--- src/rtl/lcd_pkg.sv ---
// lcd_pkg: shared constants and types for the LCD character arbiter.
//   ASCII codes, cursor width, default cycle budgets, FSM state encoding.
package lcd_pkg;
   localparam logic [7:0] ASCII_BS = 8'h08;
   localparam logic [7:0] ASCII_SP = 8'h20;
   localparam int LCD_POS_W = 5;
   localparam int DEF_INIT_CYCLES = 3000000;
   localparam int DEF_CHAR_CYCLES = 16000;
   localparam int DEF_BS_CYCLES = 32000;
   localparam int DEF_CNT_W = 22;
   typedef enum logic [1:0] {ST_INIT, ST_IDLE, ST_STROBE, ST_HOLD} lcd_state_e;
endpackage

--- src/rtl/lcd_char_arbiter_if.sv ---
// lcd_char_arbiter_if: bundle of the two source handshakes and the LCD writer side.
//   slave  : the arbiter (takes valid/data, drives ready, lcd_*, busy, cursor_pos, last_grant)
//   master : the environment driving the sources and observing the LCD side
interface lcd_char_arbiter_if;
   import lcd_pkg::*;
   logic                 a_valid;
   logic [7:0]           a_data;
   logic                 a_ready;
   logic                 b_valid;
   logic [7:0]           b_data;
   logic                 b_ready;
   logic [7:0]           lcd_ascii;
   logic                 lcd_ds;
   logic                 busy;
   logic [LCD_POS_W-1:0] cursor_pos;
   logic                 last_grant;
   modport slave (
      input  a_valid, a_data, b_valid, b_data,
      output a_ready, b_ready, lcd_ascii, lcd_ds, busy, cursor_pos, last_grant
   );
   modport master (
      output a_valid, a_data, b_valid, b_data,
      input  a_ready, b_ready, lcd_ascii, lcd_ds, busy, cursor_pos, last_grant
   );
endinterface

--- src/rtl/lcd_hold_timer.sv ---
// lcd_hold_timer: load/decrement counter shared by the init wait and the per-character hold.
//   clk, reset_n : clock, async active-low reset (counter resets to INIT_VAL)
//   load_i       : load load_val_i (has priority over dec_i)
//   dec_i        : decrement by one
//   done_o       : counter currently reads 1, i.e. this is the last cycle of the wait
module lcd_hold_timer #(
   parameter int CNT_W    = 22,
   parameter int INIT_VAL = 3000000
) (
   input  logic             clk,
   input  logic             reset_n,
   input  logic             load_i,
   input  logic [CNT_W-1:0] load_val_i,
   input  logic             dec_i,
   output logic             done_o
);
   logic [CNT_W-1:0] cnt_q, cnt_d;

   always_comb cnt_d = load_i ? load_val_i : dec_i ? cnt_q - CNT_W'(1) : cnt_q;

   always_ff @(posedge clk or negedge reset_n)
      if (!reset_n) cnt_q <= CNT_W'(INIT_VAL);
      else          cnt_q <= cnt_d;

   assign done_o = cnt_q == CNT_W'(1);
endmodule

--- src/rtl/lcd_char_arbiter.sv ---
// lcd_char_arbiter: shares one LCD character writer between sources A and B with
//   round-robin arbitration, fixed-budget pacing and a shadow of the LCD cursor.
//   clk, reset_n : clock, async active-low reset
//   bus (slave)  : source A/B valid/data/ready, lcd_ascii/lcd_ds to the writer,
//                  busy, cursor_pos and last_grant status
module lcd_char_arbiter
   import lcd_pkg::*;
#(
   parameter int INIT_CYCLES = DEF_INIT_CYCLES,
   parameter int CHAR_CYCLES = DEF_CHAR_CYCLES,
   parameter int BS_CYCLES   = DEF_BS_CYCLES,
   parameter int CNT_W       = DEF_CNT_W
) (
   input logic               clk,
   input logic               reset_n,
   lcd_char_arbiter_if.slave bus
);
   lcd_state_e           state_q, state_d;
   logic [7:0]           ascii_q, ascii_d;
   logic [LCD_POS_W-1:0] cursor_q, cursor_d;
   logic                 last_q, last_d;
   logic                 ds_q, busy_q;
   logic                 idle, grant_b, xfer, drop, strobe_bs, done;
   logic [7:0]           data;

   // On a tie, serve whichever source was not served last.
   assign idle      = state_q == ST_IDLE;
   assign grant_b   = bus.b_valid & (~bus.a_valid | ~last_q);
   assign xfer      = idle & (bus.a_valid | bus.b_valid);
   assign data      = grant_b ? bus.b_data : bus.a_data;
   // Backspace at column 0 is swallowed so the LCD address never wraps backwards.
   assign drop      = data == ASCII_BS && cursor_q == '0;
   assign strobe_bs = ascii_q == ASCII_BS;

   lcd_hold_timer #(.CNT_W(CNT_W), .INIT_VAL(INIT_CYCLES)) u_timer (
      .clk       (clk),
      .reset_n   (reset_n),
      .load_i    (state_q == ST_STROBE),
      .load_val_i(strobe_bs ? CNT_W'(BS_CYCLES) : CNT_W'(CHAR_CYCLES)),
      .dec_i     (state_q == ST_INIT || state_q == ST_HOLD),
      .done_o    (done)
   );

   always_comb begin
      state_d  = state_q;
      ascii_d  = ascii_q;
      cursor_d = cursor_q;
      last_d   = last_q;
      case (state_q)
         ST_INIT:   state_d = done ? ST_IDLE : ST_INIT;
         ST_IDLE:
            if (xfer) begin
               last_d = grant_b;
               if (!drop) begin
                  state_d = ST_STROBE;
                  ascii_d = data;
               end
            end
         ST_STROBE: begin
            state_d  = ST_HOLD;
            cursor_d = strobe_bs ? cursor_q - 1'b1 : cursor_q + 1'b1;
         end
         ST_HOLD:   state_d = done ? ST_IDLE : ST_HOLD;
      endcase
   end

   always_ff @(posedge clk or negedge reset_n)
      if (!reset_n) begin
         state_q  <= ST_INIT;
         ascii_q  <= 8'h00;
         cursor_q <= '0;
         last_q   <= 1'b1;
         ds_q     <= 1'b0;
         busy_q   <= 1'b1;
      end else begin
         state_q  <= state_d;
         ascii_q  <= ascii_d;
         cursor_q <= cursor_d;
         last_q   <= last_d;
         ds_q     <= state_d == ST_STROBE;
         busy_q   <= state_d != ST_IDLE;
      end

   assign bus.a_ready    = idle & bus.a_valid & ~grant_b;
   assign bus.b_ready    = idle & grant_b;
   assign bus.lcd_ascii  = ascii_q;
   assign bus.lcd_ds     = ds_q;
   assign bus.busy       = busy_q;
   assign bus.cursor_pos = cursor_q;
   assign bus.last_grant = last_q;
endmodule

--- src/flat_wrapper.sv ---
// flat-port wrapper written by rule: the top's interface ports become plain ports
module lcd_char_arbiter_flat import lcd_pkg::*;
#(
   parameter int INIT_CYCLES = DEF_INIT_CYCLES,
   parameter int CHAR_CYCLES = DEF_CHAR_CYCLES,
   parameter int BS_CYCLES   = DEF_BS_CYCLES,
   parameter int CNT_W       = DEF_CNT_W
)
  (clk, reset_n, bus_a_valid, bus_a_data, bus_b_valid, bus_b_data, bus_a_ready, bus_b_ready, bus_lcd_ascii, bus_lcd_ds, bus_busy, bus_cursor_pos, bus_last_grant);
  lcd_char_arbiter_if bus_i ();
  input logic clk;
  input logic reset_n;
  input wire logic [$bits(bus_i.a_valid)-1:0] bus_a_valid;
  input wire logic [$bits(bus_i.a_data)-1:0] bus_a_data;
  input wire logic [$bits(bus_i.b_valid)-1:0] bus_b_valid;
  input wire logic [$bits(bus_i.b_data)-1:0] bus_b_data;
  output wire logic [$bits(bus_i.a_ready)-1:0] bus_a_ready;
  output wire logic [$bits(bus_i.b_ready)-1:0] bus_b_ready;
  output wire logic [$bits(bus_i.lcd_ascii)-1:0] bus_lcd_ascii;
  output wire logic [$bits(bus_i.lcd_ds)-1:0] bus_lcd_ds;
  output wire logic [$bits(bus_i.busy)-1:0] bus_busy;
  output wire logic [$bits(bus_i.cursor_pos)-1:0] bus_cursor_pos;
  output wire logic [$bits(bus_i.last_grant)-1:0] bus_last_grant;
  assign bus_i.a_valid = bus_a_valid;
  assign bus_i.a_data = bus_a_data;
  assign bus_i.b_valid = bus_b_valid;
  assign bus_i.b_data = bus_b_data;
  assign bus_a_ready = bus_i.a_ready;
  assign bus_b_ready = bus_i.b_ready;
  assign bus_lcd_ascii = bus_i.lcd_ascii;
  assign bus_lcd_ds = bus_i.lcd_ds;
  assign bus_busy = bus_i.busy;
  assign bus_cursor_pos = bus_i.cursor_pos;
  assign bus_last_grant = bus_i.last_grant;
  lcd_char_arbiter #(.INIT_CYCLES(INIT_CYCLES), .CHAR_CYCLES(CHAR_CYCLES), .BS_CYCLES(BS_CYCLES), .CNT_W(CNT_W)) u_core (.clk(clk), .reset_n(reset_n), .bus(bus_i));
endmodule
--- config.mk ---
export PLATFORM = asap7
export DESIGN_NAME = lcd_char_arbiter_flat
export DESIGN_NICKNAME = d
export VERILOG_FILES = /design/src/rtl/lcd_pkg.sv /design/src/rtl/lcd_char_arbiter_if.sv /design/src/rtl/lcd_hold_timer.sv /design/src/rtl/lcd_char_arbiter.sv /design/src/flat_wrapper.sv
export SDC_FILE = /design/constraint.sdc
export NUM_CORES = 1
export LEC_CHECK = 0
export BUFFER_PORTS_ARGS = -buffer_cell BUFx2_ASAP7_75t_R
export CORE_MARGIN = 1
export CORE_UTILIZATION = 58
export CORNER = TC
export DETAILED_ROUTE_END_ITERATION = 6
export GPL_TIMING_DRIVEN = 0
export PLACE_DENSITY_LB_ADDON = 0.1
export SYNTH_ARGS = -nofsm -noshare
export SYNTH_HDL_FRONTEND = slang
export SYNTH_SLANG_ARGS = --single-unit
--- constraint.sdc ---
# times in ps, capacitances in fF
create_clock -name clk -period 315 [get_ports clk]
set_input_delay 31.5 -clock clk [delete_from_list [all_inputs] [get_ports clk]]
set_output_delay 31.5 -clock clk [all_outputs]
set_load 5 [all_outputs]
==> reports/summary.txt, run 1 <==
status: finished, final reports clean
CTS Root Cell: BUFx2
fin crit period: 313 ps
# rows: 29
flops & latches, synth: 40
Cell variety after synth: 38
die area: 99.1 µm²
FF/Latch Area: 15.2 µm²
Hold-fix buffers, CTS: 0
First-pass DRT Iterations: 4
DP Area: 42.8 µm²
Int Power: 159 µW
commonest non-fill, non-tap cells in the layout: BUFx2, DFFASRHQNx1, TIEHIx1
most common cell after layout, fill and taps aside: BUFx2
GR Util M2: 20.2%
Final Hold Fails: 0
total wire length: 668 µm
GR Util M3: 17.4%
Seq pwr share: 45.0%
share of cells above drive strength 1: 38.4%
port buffer count: 37
Fillers: 357
initial drt markers: 62
H-Tree Depth: 2
Core ar.: 61.7 µm²
CP required: 354 ps
worst skew pair latency: 55 ps
switch share: 30.8%
antenna-violating nets left: 0
Max-Cap Viols: 0
Seq/Total Area, Yosys: 41.3%
Post-Route Utilization: 71.2%
largest net degree at the start of global routing: 41
M4 Wirelength: 64 µm
io pins: 38
worst hold path class: in -> async
critical path arrival: 351 ps
TritonCTS Buffers: 5
Vias per Instance: 6.59
RSZ-0062 raised after global routing: true
routability cong.: 0.552
clock sink count: 40
worst reg2reg setup slack: 2 ps
final instance area: 43.9 µm²
die span in y: 9.96 µm
Clock power frac: 42.0%
P_leak: 0.0386 µW
Tightest Pin Transition: 197 ps
part of the cycle the worst path needs: 99.3%
gr usage total: 8.69%
first-pass GRT wire length: 1.12 mm
M2 WL: 257 µm
# diodes: 0
Pwr per Cell Area: 5250 nW/µm²
Synth Area per Inst: 0.142 µm²
Slew Viols, Final: 0
part of the power in combinational logic: 13.0%
DRC viols: 0
Crit Path Class: reg -> reg
routed length per placed instance: 1.66 µm
CP max FO: 7
synthesis-to-finish area growth: 19.7%
clk_skew: 5.74 ps
hold_ws: 8.66 ps
Post-DP HPWL: 491 µm
Post-Synthesis Cells: 258
synth warn: 1
CP endpoint kind: flop
Final Setup Violations: 0
Mapped Area: 36.7 µm²
clock slew at reported path FFs: 38 ps
Die Width: 9.96 µm
vias in the first global route: 2539
CTS tree: built
CTS Buffer Depth: 2
via count: 2651
highest clock rate: 3.20 GHz
WL M3: 329 µm
net switching power: 71.1 µW
Final nets: 364
M4 Use GR: 2.81%
Most Crowded Layer GR: M2
CP startpoint kind: flop
Power Total: 230 µW
Starting Density: 59.5%
Max IR drop VDD: 1.93 mV
Max transition margin: 38.4%
GRT overflow: 0
multi-input combinational cell area: 19.3 µm²
flip-flops by register name (all words and copies together) (netlist names):
register,count
u_core.bus.busy,1
u_core.bus.lcd_ascii,8
u_core.bus.lcd_ds,1
u_core.state_q,2
u_core.bus.cursor_pos,5
u_core.u_timer.cnt_q,22
u_core.bus.last_grant,1
critical path, cell delays in order (launching register included):
cell	delay, ps
DFFASRHQNx1	86
AND4x1	46
AND2x2	24
AND4x2	46
AND5x1	48
XNOR2x1	24
AND2x4	21
cells in the mapped netlist:
cell type / instances / share of area [%]
AND2x2: 19 / 4.5
AND2x4: 1 / 0.40
AND3x1: 13 / 3.1
AND4x1: 13 / 3.6
AND4x2: 1 / 0.32
AND5x1: 4 / 1.3
AND5x2: 1 / 0.79
AO211x2: 3 / 1.9
AO21x1: 17 / 4.1
AO21x2: 3 / 0.83
AO221x1: 1 / 0.40
AO22x2: 1 / 0.40
AOI21x1: 7 / 2.2
BUFx2: 5 / 0.99
BUFx6f: 3 / 1.2
DFFASRHQNx1: 40 / 41
FAx1: 1 / 0.56
INVx1: 27 / 3.2
INVx2: 2 / 0.32
INVx4: 1 / 0.24
INVx5: 1 / 0.28
MAJx2: 2 / 0.71
NAND2x1: 15 / 3.6
NAND3x1: 1 / 0.44
NOR2x1: 10 / 2.4
OA211x2: 9 / 2.9
OA21x2: 15 / 4.2
OA22x2: 1 / 0.40
OA33x2: 1 / 0.40
OAI21x1: 5 / 1.6
OAI22x1: 1 / 0.40
OR2x2: 1 / 0.24
OR3x1: 13 / 3.1
OR4x1: 4 / 1.1
TIEHIx1: 1 / 0.12
XNOR2x1: 1 / 0.48
XNOR2x2: 10 / 4.4
XOR2x2: 4 / 1.7
routing by layer:
metal  up-vias  part of all wire, %
M7           -                    0
M6           0                    0
M5           0                  2.4
M4          23                  9.6
M3         166                   49
M2        1438                   38
M1        1024                    -
kinds of logic (layout without fill, tap and decap cells):
group | Yosys count | count (layout) | share of synthesized area [%]
flops | 40 | 40 | 41.3
other cells | 1 | 40 | 0.119
fa+ha+maj | 3 | 3 | 1.27
xor+xnor | 15 | 15 | 6.59
compound gates | 64 | 64 | 19.6
buf+inv | 39 | 86 | 6.24
simple gates | 96 | 96 | 24.9
power by group through the flow:
stage	registers, µW	clock network, µW	logic [µW]
floorplan	107	0	18.3
global placement	107	0	29.6
detailed placement	108	0	29.7
CTS	104	97.3	29.8
global route	104	102	31.7
finish	104	96.9	29.9
layout make-up:
cell class	count	share of cell area, %
clock inverter	1	0.232
multi-input combinational	178	43.9
clock buffer	7	1.76
buffer	8	1.83
tap	58	3.85
inverter	31	3.42
tie	40	3.98
sequential	40	34.5
timing repair buffer	39	6.54
per-stage QoR:
stage,instances,setup WS [ps],TNS [ps]
3_3_place_gp,392,3.28,0
5_1_grt,402,-6.15,-7.32
6_report,402,2.17,0
3_5_place_dp,392,1.29,0
4_1_cts,402,0.701,0
2_1_floorplan,297,21.8,0
worst paths after layout:
path	from	depth (start not counted)	to
worst min register to register	u_core.u_timer.cnt_q[14]$_DFFE_PN1P_	1	u_core.u_timer.cnt_q[14]$_DFFE_PN1P_
worst min-delay path	reset_n	1	u_core.u_timer.cnt_q[0]$_DFFE_PN0P_
worst max-delay path	u_core.u_timer.cnt_q[1]$_DFFE_PN0P_	6	u_core.u_timer.cnt_q[20]$_DFFE_PN0P_
min in group clk	bus_b_valid	3	u_core.bus.last_grant$_DFFE_PN1P_
max in group asynchronous	reset_n	1	u_core.u_timer.cnt_q[15]$_DFFE_PN1P_
worst max register to register	u_core.u_timer.cnt_q[1]$_DFFE_PN0P_	6	u_core.u_timer.cnt_q[20]$_DFFE_PN0P_
timing repair:
action,in CTS,in global routing
pin swaps,0,3
setup buffers,2,0
endpoints found under the setup margin,1,4
gates resized for setup,0,2
Note: power is estimated with default switching activity, not from simulation.
==> run 2, diff against run 1 <==
--- a/config.mk
+++ b/config.mk
@@ -12,6 +12,7 @@
 export DETAILED_ROUTE_END_ITERATION = 6
 export GPL_TIMING_DRIVEN = 0
 export PLACE_DENSITY_LB_ADDON = 0.1
+export REMOVE_ABC_BUFFERS = 1
 export SYNTH_ARGS = -nofsm -noshare
 export SYNTH_HDL_FRONTEND = slang
 export SYNTH_SLANG_ARGS = --single-unit
==> reports/summary.txt, run 2 (synthesis results as in run 1) <==
slowest cell on the critical path: DFFASRHQNx1
Int Power: 159 µW
port buffer count: 37
CP endpoint kind: flop
worst path bufs/invs: 2
Final Hold Fails: 0
antenna-violating nets left: 0
total wire length: 657 µm
Largest delay share family, worst path: compound AO/OA/AOI/OAI gates
Max IR drop VDD: 1.81 mV
clock slew at reported path FFs: 38 ps
Fillers: 335
largest net degree at the start of global routing: 41
CP required: 354 ps
Finished Layout Cells: 407
Worst path max stage delay: 84 ps
gr usage total: 8.25%
clk_skew: 6.04 ps
Hold-fix buffers, CTS: 0
Max Used Layer: M5
CTS Buffer Depth: 2
part of the power in combinational logic: 13.0%
Tightest Pin Transition: 190 ps
Max-Cap Viols: 0
H-Tree Depth: 2
initial drt markers: 58
Clock power frac: 41.8%
Post-DP HPWL: 481 µm
Max transition margin: 40.5%
fin crit period: 310 ps
routed length per placed instance: 1.61 µm
DRC viols: 0
worst skew pair latency: 55 ps
M2 WL: 234 µm
switch share: 30.6%
GRT overflow: 0
critical path arrival: 349 ps
share of cells above drive strength 1: 39.5%
routability cong.: 0.560
worst reg2reg setup slack: 5 ps
crit-path cells: BUFx6f -> OA211x2 -> AO21x2 -> OA211x2 -> AO21x2 -> INVx5 -> OA22x2
max FFs per register: 22
Die Width: 9.96 µm
io pins: 38
Pwr per Cell Area: 5180 nW/µm²
highest clock rate: 3.22 GHz
Crit Path Class: reg -> reg
Placed Cells: 384
synthesis-to-finish area growth: 20.9%
# rows: 29
Total Neg Setup Slack: 0 ps
Vias per Instance: 6.60
Post-Route Utilization: 71.9%
clock sink count: 40
Slew Viols, Final: 0
TritonCTS Buffers: 5
FF/Latch Area: 15.2 µm²
most common cell after layout, fill and taps aside: BUFx2
vias in the first global route: 2548
final instance area: 44.4 µm²
multi-input combinational cell area: 19.4 µm²
Starting Density: 59.5%
P_leak: 0.0396 µW
CTS Root Cell: BUFx2
# diodes: 0
commonest non-fill, non-tap cells in the layout: BUFx2, DFFASRHQNx1, TIEHIx1
CP max FO: 5
via count: 2688
Largest Register: u_core.u_timer.cnt_q
First-pass DRT Iterations: 4
status: finished, final reports clean
net switching power: 70.4 µW
RSZ-0062 raised after global routing: false
M4 Wirelength: 63 µm
die span in y: 9.96 µm
Final nets: 369
Core ar.: 61.7 µm²
CTS tree: built
first-pass GRT wire length: 1.08 mm
WL M3: 329 µm
part of the cycle the worst path needs: 98.5%
Final Setup Violations: 0
CP startpoint kind: flop
hold_ws: 5.29 ps
DP Area: 42.0 µm²
Seq pwr share: 45.1%
worst hold path class: in -> async
die area: 99.1 µm²
[run 2: per-stage QoR]
step / total power, µW / setup WS (ps)
global route: 237 / 0.890
CTS: 230 / 2.98
finish: 230 / 4.79
floorplan: 125 / -39.9
detailed placement: 136 / -91.3
global placement: 136 / -88.7
[run 2: worst paths after layout]
| path | startpoint | end | depth (start not counted) |
|---|---|---|---|
| max | u_core.bus.last_grant$_DFFE_PN1P_ | u_core.bus.lcd_ascii[3]$_DFFE_PN0P_ | 7 |
| min | reset_n | u_core.bus.lcd_ascii[2]$_DFFE_PN0P_ | 1 |
| max reg2reg | u_core.bus.last_grant$_DFFE_PN1P_ | u_core.bus.lcd_ascii[3]$_DFFE_PN0P_ | 7 |
| min reg2reg | u_core.u_timer.cnt_q[14]$_DFFE_PN1P_ | u_core.u_timer.cnt_q[14]$_DFFE_PN1P_ | 1 |
| max in group asynchronous | reset_n | u_core.bus.last_grant$_DFFE_PN1P_ | 1 |
| min in group clk | bus_b_data[4] | u_core.bus.lcd_ascii[4]$_DFFE_PN0P_ | 4 |
[run 2: power by group through the flow]
stage          Combinational (µW)  Clock (µW)  Sequential, µW
6_report                     30.0        96.1             104
2_1_floorplan                17.3           0             107
5_1_grt                      31.6         102             104
4_1_cts                      28.8        97.1             104
3_5_place_dp                 28.7           0             108
3_3_place_gp                 28.5           0             107
[run 2: area by class of cell]
cell class	instances	share of cell area (%)
Multi-Input combinational cell	179	43.8
Sequential cell	40	34.2
Timing Repair Buffer	51	8.97
Tie cell	40	3.94
Tap cell	58	3.81
Inverter	31	3.38
Clock buffer	7	1.74
Clock inverter	1	0.230
[run 2: metal layers]
layer / up-vias / GRT usage [%]
M2: 1466 / 18.6
M7: - / 0
M4: 30 / 2.48
M6: 0 / 0
M3: 158 / 16.5
M1: 1034 / -
M5: 0 / 2.67
[run 2: timing repair]
action / 4_1_cts / 5_1_grt
pin swaps: 2 / 3
setup buffers: 8 / 6
gates cloned: 1 / 0
gates resized for setup: 2 / 1
endpoints found under the hold margin: 0 / 0
endpoints found under the setup margin: 32 / 6
==> run 3, diff against run 2 <==
--- a/config.mk
+++ b/config.mk
@@ -5,9 +5,9 @@
 export SDC_FILE = /design/constraint.sdc
 export NUM_CORES = 1
 export LEC_CHECK = 0
+export ABC_AREA = 1
 export BUFFER_PORTS_ARGS = -buffer_cell BUFx2_ASAP7_75t_R
-export CORE_MARGIN = 1
-export CORE_UTILIZATION = 58
+export CORE_UTILIZATION = 59
 export CORNER = TC
 export DETAILED_ROUTE_END_ITERATION = 6
 export GPL_TIMING_DRIVEN = 0
==> reports/summary.txt, run 3 <==
Synth top area share: 39.0%
flops & latches, synth: 40
Core ar.: 63.0 µm²
Hold-fix buffers, CTS: 0
Cell variety after synth: 28
Die Width: 10.1 µm
# rows: 29
vias in the first global route: 2657
CTS Buffer Depth: 2
complex-gate fraction of the synthesized area: 15.6%
Post-Synthesis Cells: 296
Slew Viols, Final: 0
Final Setup Violations: 0
part of the cycle the worst path needs: 95.7%
max FFs per register: 22
Vias per Instance: 6.02
die span in y: 10.1 µm
first-pass GRT wire length: 1.13 mm
synthesis-to-finish area growth: 19.0%
CP Launch Point: u_core.bus.last_grant$_DFFE_PN1P_
Synth Area per Inst: 0.132 µm²
antenna-violating nets left: 0
XOR/XNOR Fraction of Synth Area: 2.06%
clk_skew: 6.85 ps
critical path arrival: 337 ps
Mapped Area: 38.9 µm²
CP endpoint kind: flop
CP max FO: 12
dominant cells by area after synthesis: DFFASRHQNx1, NAND2x1, AOI21x1
CP required: 351 ps
simple-gate portion of the synthesized area: 34.8%
via count: 2675
CP Capture Point: u_core.bus.lcd_ascii[5]$_DFFE_PN0P_
commonest non-fill, non-tap cells in the layout: INVx1, NAND2x1, BUFx2
TritonCTS Buffers: 5
Starting Density: 61.8%
synth cell count leaders: INVx1, NAND2x1, DFFASRHQNx1
Max-Cap Viols: 0
routability cong.: 0.524
clock slew at reported path FFs: 37 ps
# diodes: 0
adder-cell area share of the yosys netlist: 0.524%
Yosys top cell by area: DFFASRHQNx1
worst r2r src: u_core.bus.last_grant$_DFFE_PN1P_
Crit Path Class: reg -> reg
status: finished, final reports clean
Max IR drop VDD: 1.86 mV
Max transition margin: 38.5%
DP Area: 44.2 µm²
GRT overflow: 0
worst skew pair latency: 55 ps
fin crit period: 301 ps
port buffer count: 37
clock sink count: 40
highest clock rate: 3.32 GHz
Largest Register: u_core.u_timer.cnt_q
worst reg2reg setup slack: 14 ps
Fillers: 350
Post-synth top flop: DFFASRHQNx1
Seq/Total Area, Yosys: 39.0%
Final nets: 406
First-pass DRT Iterations: 3
H-Tree Depth: 2
io pins: 38
share of cells above drive strength 1: 28.0%
total wire length: 658 µm
DRC viols: 0
initial drt markers: 43
Async SR Flop Fraction: 100%
largest net degree at the start of global routing: 41
Post-DP HPWL: 507 µm
Total Neg Setup Slack: 0 ps
main combinational cell family by area after synthesis: simple AND/OR/NAND/NOR gates
Pwr per Cell Area: 6390 nW/µm²
CTS tree: built
Final Hold Fails: 0
die area: 102 µm²
final instance area: 46.3 µm²
CTS Root Cell: BUFx2
Tightest Pin Transition: 197 ps
most common cell in the synthesized netlist: INVx1
gr usage total: 8.60%
P_leak: 0.0370 µW
R2R depth: 11
capture point of the worst reg-to-reg path: u_core.bus.lcd_ascii[5]$_DFFE_PN0P_
routed length per placed instance: 1.48 µm
worst hold path class: in -> async
CP startpoint kind: flop
synth warn: 1
run 3: cell count changes after synthesis, moves of 6 or more:
| cell | previous run | this run |
|---|---|---|
| AOI21x1 | 7 | 21 |
| NAND2x1 | 15 | 47 |
| NAND3x1 | 1 | 8 |
| INVx1 | 27 | 49 |
| OA21x2 | 15 | 5 |
| NOR2x1 | 10 | 22 |
| OA211x2 | 9 | 0 |
| OR3x1 | 13 | 7 |
| OAI21x1 | 5 | 13 |
| NAND2x2 | 0 | 7 |
| NOR2x2 | 0 | 8 |
| XNOR2x2 | 10 | 0 |
run 3: worst max-delay path, stage by stage, from the launching register on:
cell	delay, ps
DFFASRHQNx1	74
OAI21x1	16
BUFx6f	26
BUFx6f	24
BUFx3	17
NAND2x1	11
NAND2x1	11
NAND2x1	14
NOR2x1	15
NAND3x1	33
AOI21x1	23
NOR2x2	13
run 3: stage by stage:
| step | hold WS [ps] | total power (µW) | util, % | setup WS, ps | cells |
|---|---|---|---|---|---|
| after floorplan | 4.83 | 189 | - | -22.3 | 329 |
| after global placement | 59.0 | 208 | 70.2 | -62.5 | 424 |
| after detailed placement | 59.3 | 209 | 70.2 | -64.0 | 424 |
| after CTS | 9.02 | 296 | 73.0 | 4.84 | 441 |
| after global routing | 13.8 | 306 | 73.5 | -2.46 | 444 |
| final | 11.0 | 296 | 73.5 | 13.6 | 444 |
run 3: worst min-delay path by stage:
stage / startpoint / to / slack (ps) / cells past startpoint
floorplan: reset_n / u_core.bus.busy$_DFF_PN1_ / 5 / 0
global placement: u_core.bus.lcd_ascii[3]$_DFFE_PN0P_ / u_core.bus.lcd_ascii[3]$_DFFE_PN0P_ / 59 / 1
detailed placement: u_core.bus.lcd_ascii[3]$_DFFE_PN0P_ / u_core.bus.lcd_ascii[3]$_DFFE_PN0P_ / 59 / 1
CTS: reset_n / u_core.bus.lcd_ascii[6]$_DFFE_PN0P_ / 9 / 1
global route: bus_b_data[0] / u_core.bus.lcd_ascii[0]$_DFFE_PN0P_ / 14 / 5
finish: reset_n / u_core.u_timer.cnt_q[2]$_DFFE_PN0P_ / 11 / 1
run 3: routing by layer:
metal / global-route usage, % / wire, µm / vias to the layer above
M1: - / - / 1063
M2: 17.0 / 220 / 1459
M3: 18.9 / 359 / 127
M4: 3.16 / 57 / 26
M5: 2.66 / 21 / 0
M6: 0 / 0 / 0
M7: 0 / 0 / -
run 3: what timing repair did:
| action | 4_1_cts | 5_1_grt |
|---|---|---|
| endpoints found under the hold margin | 0 | 0 |
| setup endpoints to repair | 23 | 13 |
| pin swaps | 3 | 2 |
| setup buffers | 9 | 3 |
| gates resized for setup | 1 | 1 |
run 3: kinds of logic after synthesis:
family / after synthesis
compound gates: 55
other cells: 1
flops: 40
simple gates: 136
fa+ha+maj: 1
buf+inv: 58
xor+xnor: 5
run 3: cell type report:
class	instances	area (µm²)	area share, %
Clock buffer	7	0.714	1.54
Timing Repair Buffer	49	3.98	8.59
Clock inverter	1	0.0729	0.157
Multi-Input combinational cell	197	20.6	44.5
Tie cell	40	1.75	3.78
Sequential cell	40	15.2	32.7
Inverter	52	2.35	5.07
Tap cell	58	1.69	3.65
run 3: power breakdown:
part | internal, µW | switching [µW] | total [µW]
logic | 34.5 | 50.0 | 84.5
registers | 117 | 6.94 | 124
clock network | 38.7 | 49.1 | 87.8
total | 190 | 106 | 296
